--- src/rtl/psg_mixer_pkg.sv ---
// Shared definitions for the dual-PSG stereo mixer: mode encodings, FSM states,
// level constants and the per-channel panning helper.
package psg_mixer_pkg;

    localparam int CHAN_W   = 12;
    localparam int SAMPLE_W = 14;
    localparam int ACC_W    = 15;

    localparam logic [1:0] MODE_MONO = 2'b00;
    localparam logic [1:0] MODE_ABC  = 2'b01;
    localparam logic [1:0] MODE_ACB  = 2'b10;

    localparam logic [SAMPLE_W-1:0] SAT_MAX    = 14'd16383;
    localparam logic [CHAN_W-1:0]   BEEP_LEVEL = 12'd4095;

    typedef enum logic [1:0] {
        IDLE = 2'd0,
        ACC  = 2'd1,
        OUT  = 2'd2
    } state_t;

    typedef struct packed {
        logic [ACC_W-1:0] l;
        logic [ACC_W-1:0] r;
    } contrib_t;

    // chan: 0 = A, 1 = B, 2 = C. Mode 11 falls through to mono.
    function automatic contrib_t chan_contrib(input logic [1:0] mode,
                                              input logic [1:0] chan,
                                              input logic [CHAN_W-1:0] level);
        contrib_t         c;
        logic [ACC_W-1:0] full;
        logic [ACC_W-1:0] half;
        full = {3'b000, level};
        half = {4'b0000, level[CHAN_W-1:1]};
        c.l  = full;
        c.r  = full;
        case (mode)
            MODE_ABC: begin
                case (chan)
                    2'd0:    begin c.l = full;     c.r = '0;   end
                    2'd1:    begin c.l = half;     c.r = half; end
                    default: begin c.l = '0;       c.r = full; end
                endcase
            end
            MODE_ACB: begin
                case (chan)
                    2'd0:    begin c.l = full;     c.r = '0;   end
                    2'd1:    begin c.l = '0;       c.r = full; end
                    default: begin c.l = half;     c.r = half; end
                endcase
            end
            default: begin
                c.l = full;
                c.r = full;
            end
        endcase
        return c;
    endfunction

    function automatic logic [SAMPLE_W-1:0] sat14(input logic [ACC_W-1:0] v);
        return (v > {1'b0, SAT_MAX}) ? SAT_MAX : v[SAMPLE_W-1:0];
    endfunction

endpackage

--- src/rtl/psg_mixer_sigma_delta_dac.sv ---
// First-order sigma-delta DAC: the carry out of a WIDTH-bit phase accumulator
// is the bitstream, so the ones density equals sample / 2**WIDTH.
module sigma_delta_dac #(
    parameter int WIDTH = 14
) (
    input  logic             clock,
    input  logic             reset,
    input  logic [WIDTH-1:0] sample,
    output logic             pdm
);

    logic [WIDTH:0] acc_q;
    logic [WIDTH:0] acc_d;

    always_comb begin
        acc_d = {1'b0, acc_q[WIDTH-1:0]} + {1'b0, sample};
    end

    always_ff @(posedge clock) begin
        if (!reset) begin
            acc_q <= '0;
        end else begin
            acc_q <= acc_d;
        end
    end

    assign pdm = acc_q[WIDTH];

endmodule

--- src/rtl/psg_mixer.sv ---
// Dual-PSG stereo mixer: serially accumulates six channels plus beeper, one per
// clock, then saturates to 14 bits. Define TURBOSOUND_EN to mix the second PSG.
module psg_mixer
    import psg_mixer_pkg::*;
(
    input  logic                clock,
    input  logic                reset,
    input  logic                ce,
    input  logic [1:0]          mode,
    input  logic [CHAN_W-1:0]   a1,
    input  logic [CHAN_W-1:0]   b1,
    input  logic [CHAN_W-1:0]   c1,
    input  logic [CHAN_W-1:0]   a2,
    input  logic [CHAN_W-1:0]   b2,
    input  logic [CHAN_W-1:0]   c2,
    input  logic                beep,
    output logic [SAMPLE_W-1:0] left,
    output logic [SAMPLE_W-1:0] right,
    output logic                valid,
    output logic                pdm_l,
    output logic                pdm_r
);

`ifdef TURBOSOUND_EN
    localparam int NUM_CH = 6;
`else
    localparam int NUM_CH = 3;
    // Second PSG is deliberately left unconnected in this build.
    logic unused_psg2;
    assign unused_psg2 = ^{a2, b2, c2};
`endif

    state_t                          state_q, state_d;
    logic [2:0]                      step_q, step_d;
    logic [ACC_W-1:0]                acc_l_q, acc_l_d;
    logic [ACC_W-1:0]                acc_r_q, acc_r_d;
    logic [NUM_CH-1:0][CHAN_W-1:0]   snap_q, snap_d;
    logic                            beep_q, beep_d;
    logic [1:0]                      mode_q, mode_d;
    logic [SAMPLE_W-1:0]             left_q, left_d;
    logic [SAMPLE_W-1:0]             right_q, right_d;
    logic                            valid_q, valid_d;

    logic [CHAN_W-1:0]               level;
    logic [1:0]                      chan;
    contrib_t                        add;
    logic [ACC_W-1:0]                sum_l;
    logic [ACC_W-1:0]                sum_r;

    // Source selection for the current step; steps 3-5 contribute zero
    // when the second PSG is not built in.
    always_comb begin
        level = '0;
        chan  = 2'd0;
        case (step_q)
            3'd0: begin level = snap_q[0]; chan = 2'd0; end
            3'd1: begin level = snap_q[1]; chan = 2'd1; end
            3'd2: begin level = snap_q[2]; chan = 2'd2; end
`ifdef TURBOSOUND_EN
            3'd3: begin level = snap_q[3]; chan = 2'd0; end
            3'd4: begin level = snap_q[4]; chan = 2'd1; end
            3'd5: begin level = snap_q[5]; chan = 2'd2; end
`else
            3'd3: begin level = '0; chan = 2'd0; end
            3'd4: begin level = '0; chan = 2'd1; end
            3'd5: begin level = '0; chan = 2'd2; end
`endif
            default: begin level = '0; chan = 2'd0; end
        endcase

        if (step_q == 3'd6) begin
            add.l = beep_q ? {3'b000, BEEP_LEVEL} : '0;
            add.r = add.l;
        end else begin
            add = chan_contrib(mode_q, chan, level);
        end

        sum_l = acc_l_q + add.l;
        sum_r = acc_r_q + add.r;
    end

    always_comb begin
        state_d = state_q;
        step_d  = step_q;
        acc_l_d = acc_l_q;
        acc_r_d = acc_r_q;
        snap_d  = snap_q;
        beep_d  = beep_q;
        mode_d  = mode_q;
        left_d  = left_q;
        right_d = right_q;
        valid_d = 1'b0;

        case (state_q)
            IDLE: begin
                if (ce) begin
`ifdef TURBOSOUND_EN
                    snap_d = {c2, b2, a2, c1, b1, a1};
`else
                    snap_d = {c1, b1, a1};
`endif
                    beep_d  = beep;
                    mode_d  = mode;
                    acc_l_d = '0;
                    acc_r_d = '0;
                    step_d  = 3'd0;
                    state_d = ACC;
                end
            end
            ACC: begin
                acc_l_d = sum_l;
                acc_r_d = sum_r;
                if (step_q == 3'd6) begin
                    // Saturated result is registered on the edge into OUT so
                    // that left/right change in the same cycle valid is high.
                    left_d  = sat14(sum_l);
                    right_d = sat14(sum_r);
                    valid_d = 1'b1;
                    step_d  = 3'd0;
                    state_d = OUT;
                end else begin
                    step_d = step_q + 3'd1;
                end
            end
            OUT: begin
                step_d  = 3'd0;
                state_d = IDLE;
            end
            default: begin
                step_d  = 3'd0;
                state_d = IDLE;
            end
        endcase
    end

    always_ff @(posedge clock) begin
        if (!reset) begin
            state_q <= IDLE;
            step_q  <= '0;
            acc_l_q <= '0;
            acc_r_q <= '0;
            snap_q  <= '0;
            beep_q  <= 1'b0;
            mode_q  <= MODE_MONO;
            left_q  <= '0;
            right_q <= '0;
            valid_q <= 1'b0;
        end else begin
            state_q <= state_d;
            step_q  <= step_d;
            acc_l_q <= acc_l_d;
            acc_r_q <= acc_r_d;
            snap_q  <= snap_d;
            beep_q  <= beep_d;
            mode_q  <= mode_d;
            left_q  <= left_d;
            right_q <= right_d;
            valid_q <= valid_d;
        end
    end

    assign left  = left_q;
    assign right = right_q;
    assign valid = valid_q;

    sigma_delta_dac #(.WIDTH(SAMPLE_W)) u_dac_l (
        .clock  (clock),
        .reset  (reset),
        .sample (left_q),
        .pdm    (pdm_l)
    );

    sigma_delta_dac #(.WIDTH(SAMPLE_W)) u_dac_r (
        .clock  (clock),
        .reset  (reset),
        .sample (right_q),
        .pdm    (pdm_r)
    );

endmodule

--- config.mk ---
export PLATFORM = asap7
export DESIGN_NAME = psg_mixer
export DESIGN_NICKNAME = d
export VERILOG_FILES = /design/src/rtl/psg_mixer_pkg.sv /design/src/rtl/psg_mixer_sigma_delta_dac.sv /design/src/rtl/psg_mixer.sv
export SDC_FILE = /design/constraint.sdc
export NUM_CORES = 1
export LEC_CHECK = 0
export BUFFER_PORTS_ARGS = -buffer_cell BUFx2_ASAP7_75t_R
export CAP_MARGIN = 30
export CORE_ASPECT_RATIO = 1.1
export CORE_UTILIZATION = 50
export CORNER = TC
export DETAILED_ROUTE_END_ITERATION = 10
export PLACE_DENSITY = 0.72
export SYNTH_ARGS = -nofsm -noshare
export SYNTH_HDL_FRONTEND = slang
export SYNTH_SLANG_ARGS = --single-unit
--- constraint.sdc ---
# times in ps, capacitances in fF
create_clock -name clock -period 1000 [get_ports clock]
set_input_delay 200 -clock clock [delete_from_list [all_inputs] [get_ports clock]]
set_output_delay 200 -clock clock [all_outputs]
set_load 0.5 [all_outputs]
==> out/metrics.sh, run 1 <==
CLK_PIN_SLEW_PS=15
DIE-HEIGHT_UM=18.4
POWER.IR.VDD_WORST_mV=1.13
TIMING.CRITICAL_PATH.TO_TYPE='flop'
ROUTE.VIAS.TOTAL=8274
YS_SEQ_AREA_FRAC=0.319
FINAL_CORE_UTILIZATION=0.551
WORST_REG2REG_PATH_DEPTH=13
CLK_LATENCY_PS=86
SYN-CELL-AREA_UM2=122
CELLS_AFTER_SYNTH=916
GRT_PASS1_WL_UM=3660
CRITICAL_PATH.STARTPOINT_TYPE='flop'
TIMING_WORST_SLEW_PIN_VALUE_PS=219
DIE_AREA_UM2=310
PRE_CTS_WS_PS=344
TRACK_USAGE=0.0895
WIRE_PER_INST_UM=2.10
RELSLEWSLACK=0.316
FINAL_NETS=1052
PERIOD_NEEDED_PS=667
MAX_CLOCK_FREQ_MHz=1500
YOSYSWARNINGCOUNT=1
TIMING.REG2REG.SETUP_SLACK_PS=333
SYNTH_TOP_CELLS_BY_COUNT='DFFHQNx1 (133), OA211x2 (83), INVx1 (80)'
IO-PIN-COUNT=109
DOMINANTREGCELLSYNTH='DFFHQNx1'
CRITICAL_PATH_PEAK_FANOUT=26
REGTOREGENDPOINT='right[0]'
FIN_HOLD_WS_PS=74.3
SYNTHARSTFLOPSHARE=0
DRIVE_GT1_FRAC=0.493
DRT_ITER0_MARKERS=292
ROUTED_VIA_DENSITY=7.58
COUNT_OF_PORT_BUFFERS_ADDED_DURING_PLACEMENT=72
DRT_WL_TOTAL_UM=2290
CORE-AREA_UM2=240
CTS_BUFFER_DEPTH=2
FLOORPLAN.INITIALDENSITY=0.507
MIN_FROM='acc_r_q[14]'
LAYOUT-AREA-OVERHEAD-VS-SYNTH_PCT=8.73
POST-SYNTH-TOP-AREA-CELL='DFFHQNx1'
KIND_OF_CRITICAL_PATH='flop to flop'
P_LEAK_nW=131
GRT_START_MAX_NET_PINS=76
SYNTH_NETS=1009
POST-ROUTE-DRC-COUNT=0
POSTSYNTHREGISTERBITS=133
POST-CTS-SETUP-BUFFERS=0
CTS_NUM_SINKS=133
FP-ROW-COUNT=60
POWER_DENSITY_nW_PER_UM2=3200
WORSTHOLDENDPOINT='acc_r_q[14]'
DETAILEDROUTE.FIRSTPASSITERATIONCOUNT=4
TRITONCTS='done'
DIE_WIDTH_UM=16.9
SYNTH_CELL_TYPE_COUNT=42
FINAL_MAX_SLEW_VIOLATION_COUNT=0
GLOBALROUTE.TOTALOVERFLOW=0
COUNT_OF_INSERTED_ANTENNA_DIODE_CELLS=0
SETUP_TNS_PS=0
CLOCK-ROOT-BUFFER='BUFx4'
POST_SYNTH.CELL_AREA_AVG_UM2=0.133
NUMCTSBUFFERS=17
HOLD_PATH_CLASS='flop to flop'
SYNTH_MOST_COMMON_CELL='DFFHQNx1'
CP.ARRIVAL_PS=743
MAX_CAP_VIOL_COUNT=0
HOLD_VIOL_FINAL=0
CTSRESIZECOUNT=0
HPWL_UM=1650
ANTENNA_LEFT=0
YOSYS.AREA.TOP_TYPE_SHARE=0.319
FIN_CRIT_SH=0.667
RSZ_0062_RAISED_AFTER_GLOBAL_ROUTING='false'
NUMBER_OF_GLOBAL_ROUTE_VIAS_BEFORE_REPAIR=7432
CRITICAL_PATH.REG2REG.STARTPOINT='step_q[0]'
SYNTH_AREA_LEADERS='DFFHQNx1 (32%), OA211x2 (8.0%), XNOR2x2 (5.8%), OA21x2 (4.4%), MAJx2 (4.2%)'
GLOBALPLACE.CONGESTION=0.536
FIN_SKEW_PS=5.77
CRITPATHREQUIREDTIME_PS=1076
RUN_STATUS='completed'
HOLD_PATH_DEPTH=2
CTSHTREEMAXLEVEL=4
WORST_SLACK_PS=333
SETUP-VIOLATIONS-FINAL=0
CTSHOLDBUFFERS=0
[placed cells by master (no fill, tap or decap), types with 12 or more instances in the layout]
master / Yosys / routed
BUFx10: 0 / 19
MAJx2: 39 / 39
OR3x1: 31 / 31
AO32x1: 14 / 14
BUFx2: 41 / 73
INVx1: 80 / 80
XOR2x2: 21 / 21
OA21x2: 52 / 52
FAx1: 15 / 15
XNOR2x2: 44 / 44
OR2x2: 48 / 48
OR4x1: 30 / 30
DFFHQNx1: 133 / 133
NAND2x1: 54 / 54
OA211x2: 83 / 83
AND2x2: 53 / 53
OAI22x1: 13 / 13
OA22x2: 12 / 12
NOR2x1: 27 / 27
AO21x1: 48 / 48
[layer usage]
layer	GRT usage	wire, um	up-vias
M7	0	0	-
M6	0	0	0
M5	0.0188	34	0
M4	0.0224	177	33
M3	0.177	1120	398
M2	0.219	956	4601
M1	-	-	3242
[area by class of cell]
cell class | count | area (um^2)
clock inverters | 8 | 0.685
multi-input cells | 646 | 74.2
fillers | 1216 | 108
flip-flops and latches | 133 | 38.8
clock buffers | 23 | 4.93
well taps | 120 | 3.50
inverters | 83 | 3.75
repair buffers | 78 | 6.36
[cell families (layout without fill, tap and decap cells)]
kind of cell             count (synthesis)  count (layout)  synth area share
XOR/XNOR                                76              76             0.102
AO/OA/AOI/OAI                          248             248             0.240
adder cells (fa/ha/maj)                 54              54            0.0673
flip-flops                             133             133             0.319
AND/OR/NAND/NOR                        268             268             0.201
buffers and inverters                  137             192            0.0708
[worst max-delay path, cell delays in order (launching register included)]
cell,delay [ps]
DFFHQNx1,140
INVx5,39
OR4x1,81
AND4x1,32
OA211x2,39
FAx1,35
INVx1,18
OA211x2,40
AO221x1,37
OA21x2,37
OAI22x1,20
XNOR2x2,57
OR3x1,36
OA211x2,36
[worst max path at each step]
| stage | slack [ps] | depth (start not counted) | start | end |
|---|---|---|---|---|
| after floorplan | 452 | 18 | right[0] | u_dac_r.acc_q[13] |
| after global placement | 347 | 13 | step_q[0] | right[0] |
| after detailed placement | 344 | 13 | step_q[0] | right[0] |
| after CTS | 339 | 13 | step_q[0] | right[0] |
| after global routing | 315 | 13 | step_q[0] | right[0] |
| final | 333 | 13 | step_q[0] | right[0] |
[registers in the layout, indices dropped and copies added (netlist names)]
register and count:
snap_q 36, acc_l_q 15, acc_r_q 15, u_dac_l.acc_q 15, u_dac_r.acc_q 15, left 14
right 14, step_q 3, mode_q 2, state_q 2, beep_q 1, valid 1
[power breakdown]
group          internal (W)  switching (W)  total [W]
Clock              0.000107      0.0000676   0.000175
Combinational     0.0000364      0.0000388  0.0000753
Sequential         0.000166     0.00000657   0.000172
Total              0.000309       0.000113   0.000422
[through the flow]
stage | instances | instance area (um^2) | total power [W]
global route | 1091 | 132 | 0.000432
detailed placement | 1059 | 126 | 0.000252
floorplan | 916 | 122 | 0.000244
finish | 1091 | 132 | 0.000422
CTS | 1090 | 132 | 0.000423
global placement | 1058 | 126 | 0.000251
No activity file was read; power rests on OpenSTA's default activity.
==> run 2, diff against run 1 <==
--- a/config.mk
+++ b/config.mk
@@ -11,7 +11,7 @@
 export CORE_UTILIZATION = 50
 export CORNER = TC
 export DETAILED_ROUTE_END_ITERATION = 10
-export PLACE_DENSITY = 0.72
+export PLACE_DENSITY = 0.74
 export SYNTH_ARGS = -nofsm -noshare
 export SYNTH_HDL_FRONTEND = slang
 export SYNTH_SLANG_ARGS = --single-unit
==> constraint.sdc (replaced) <==
# times in ps, capacitances in fF
create_clock -name clock -period 580 [get_ports clock]
set_input_delay 116 -clock clock [delete_from_list [all_inputs] [get_ports clock]]
set_output_delay 116 -clock clock [all_outputs]
set_load 0.5 [all_outputs]
==> run 2 against run 1 <==
Sequential share of layout area down 0.36 points. Global-route usage down 0.24 points. Hold slack lost 12 ps. Largest power group unchanged.
==> out/metrics.sh, run 2 (synthesized netlist as in run 1, its figures left out) <==
LAYOUT.CELLS.NON_FILLER=1100  # +0.82%
NUMBER_OF_GLOBAL_ROUTE_VIAS_BEFORE_REPAIR=7528  # +1.3%
POST-CTS-SETUP-BUFFERS=0  # unchanged
LAYOUT-AREA-OVERHEAD-VS-SYNTH_PCT=10.1
CP_NUM_BUF_INV=2  # unchanged
CRIT_CHAIN='NOR2x1, FAx1, INVx1, FAx1, MAJx2, MAJx2, MAJx2, MAJx2, MAJx2, MAJx2, MAJx2, MAJx2, INVx1, FAx1, FAx1, XNOR2x2, XNOR2x2, AND2x2'
POWER_FRAC_COMB=0.168  # -0.010
CELL_COUNT_POST_PLACEMENT=1068  # +0.85%
DRT_WL_TOTAL_UM=2210  # -3.3%
DIE_WIDTH_UM=16.9  # unchanged
ROUTE.VIAS.TOTAL=8184  # -1.1%
NUMCTSBUFFERS=17  # unchanged
CP.ARRIVAL_PS=636  # -107 ps
RUN_STATUS='completed'
CTSHTREEMAXLEVEL=4  # unchanged
FINAL_MAX_SLEW_VIOLATION_COUNT=0  # unchanged
FIN_TOTAL_PWR_W=0.000781  # +85%
FIN_CRIT_SH=0.969  # +0.302
TIMING_WORST_SLEW_PIN_VALUE_PS=199  # -19.8 ps
GRT_PASS1_WL_UM=3580  # -2.1%
SETUP-VIOLATIONS-FINAL=0  # unchanged
WIRE_PER_INST_UM=2.01  # -4.1%
MAX_CLOCK_FREQ_MHz=1780  # +19%
COUNT_OF_PORT_BUFFERS_ADDED_DURING_PLACEMENT=72  # unchanged
FLOORPLAN.INITIALDENSITY=0.507  # unchanged
CORE-AREA_UM2=240  # unchanged
POWER.IR.VDD_WORST_mV=2.14  # +89%
FP-ROW-COUNT=60  # unchanged
LARGEST_REGISTER_FF_COUNT=36  # unchanged
CRITICAL_PATH.MAX_STAGE_DELAY_PS=61  # -78 ps
GLOBALROUTE.TOTALOVERFLOW=0  # unchanged
CRITICAL_PATH_PEAK_FANOUT=3  # -88%
IO-PIN-COUNT=109  # unchanged
SETUP_TNS_PS=0  # unchanged
FINAL_CORE_UTILIZATION=0.558  # +0.00694
DRT_ITER0_MARKERS=168  # -42%
INTERNAL-POWER_W=0.000579  # +87%
COUNT_OF_INSERTED_ANTENNA_DIODE_CELLS=0  # unchanged
DETAILEDROUTE.FIRSTPASSITERATIONCOUNT=6  # +2
TIMING.CRITICAL_PATH.TO_TYPE='flop'
CTS_NUM_SINKS=133  # unchanged
DIE-HEIGHT_UM=18.4  # unchanged
CRITICAL_PATH_S_MOST_FREQUENT_CELL='MAJx2'
TOP_REGISTER='snap_q'
HPWL_UM=1600  # -3.4%
GRT_START_MAX_NET_PINS=120  # +58%
TRITONCTS='done'
DRIVE_GT1_FRAC=0.498  # +0.00465
CTSRESIZECOUNT=0  # unchanged
TIMING.REG2REG.SETUP_SLACK_PS=18  # -315 ps
FINAL_COMMON_CELL='DFFHQNx1'
P_LEAK_nW=133  # +2.1%
CRIT_FAMILY='adder cells'
ANTENNA_LEFT=0  # unchanged
POWER_DENSITY_nW_PER_UM2=5830  # +83%
TRACK_USAGE=0.0871  # -0.00240
HOLD_VIOL_FINAL=0  # unchanged
RELSLEWSLACK=0.378  # +0.0620
FIN_SKEW_PS=5.58  # -0.186 ps
CTS_BUFFER_DEPTH=2  # unchanged
POWER.SHARE.CLOCK=0.453  # +0.039
CLK_PIN_SLEW_PS=17  # about the same
FINAL.FILL_COUNT=1216  # unchanged
POWER.SWITCHING_FRACTION=0.258  # -0.00963
KIND_OF_CRITICAL_PATH='flop to flop'
MAX_CAP_VIOL_COUNT=0  # unchanged
SLOWEST_STAGE='DFFHQNx1'
ROUTED_VIA_DENSITY=7.44  # -1.9%
POST-ROUTE-DRC-COUNT=0  # unchanged
FINAL_NETS=1060  # +0.76%
CRITPATHREQUIREDTIME_PS=654  # -422 ps
CTSHOLDBUFFERS=0  # unchanged
CLOCK-ROOT-BUFFER='BUFx4'
RSZ_0062_RAISED_AFTER_GLOBAL_ROUTING='false'
SEQ_POWER_SHARE=0.378  # -0.030
GLOBALPLACE.CONGESTION=0.526  # -2.0%
PERIOD_NEEDED_PS=562  # -105 ps
SWITCHING_POWER_W=0.000201  # +78%
CLK_LATENCY_PS=84  # about the same
DIE_AREA_UM2=310  # unchanged
HOLD_PATH_CLASS='input port to flop'
CRITICAL_PATH.STARTPOINT_TYPE='flop'
MOST-COMMON-LAYOUT-CELLS='DFFHQNx1 (133), OA211x2 (83), INVx1 (80), BUFx2 (72), NAND2x1 (54)'
-- run 2: cell types whose count changed in the layout (fill, tap and decap cells not counted) --
cell | before | now
BUFx4f | 0 | 1
BUFx16f | 1 | 0
INVx6 | 1 | 2
BUFx6f | 0 | 3
BUFx2 | 73 | 72
BUFx3 | 4 | 11
CKINVDCx5p33 | 0 | 1
INVx3 | 7 | 4
BUFx24 | 3 | 5
BUFx10 | 19 | 18
-- run 2: final timing paths --
check                     from                 to  depth (start not counted)
max                   right[0]  u_dac_r.acc_q[13]                         18
min                     b1[11]         snap_q[23]                          2
max reg2reg           right[0]  u_dac_r.acc_q[13]                         18
min reg2reg  u_dac_r.acc_q[13]  u_dac_r.acc_q[14]                          2
-- run 2: power groups by stage --
stage               clock [W]  combinational [W]  sequential (W)
global route         0.000366           0.000137        0.000296
detailed placement          0           0.000131        0.000304
floorplan                   0           0.000117        0.000303
global placement            0           0.000130        0.000304
CTS                  0.000356           0.000131        0.000295
finish               0.000354           0.000131        0.000295
-- run 2: final cells by class --
type / count / area [um^2] / area share
multi-input cells: 646 / 74.2 / 0.554
repair buffers: 86 / 6.65 / 0.0497
clock buffers: 25 / 6.08 / 0.0454
clock inverters: 7 / 0.904 / 0.00676
flip-flops and latches: 133 / 38.8 / 0.290
inverters: 83 / 3.75 / 0.0280
well taps: 120 / 3.50 / 0.0261
-- run 2: layer usage --
metal	share of wire	GRT usage	vias to the layer above	wire length, um
M1	-	-	3258	-
M2	0.41	0.209	4476	897
M3	0.49	0.173	416	1080
M4	0.091	0.0245	34	201
M5	0.016	0.0187	0	35
M6	0	0	0	0
M7	0	0	-	0
-- run 2: stage by stage --
step,hold slack [ps],setup WS [ps],cell area [um^2]
finish,62.6,18.1,134
detailed placement,74.8,10.9,127
CTS,60.2,15.7,134
global route,57.4,0.324,134
floorplan,71.3,32.4,122
global placement,73.3,16.3,127
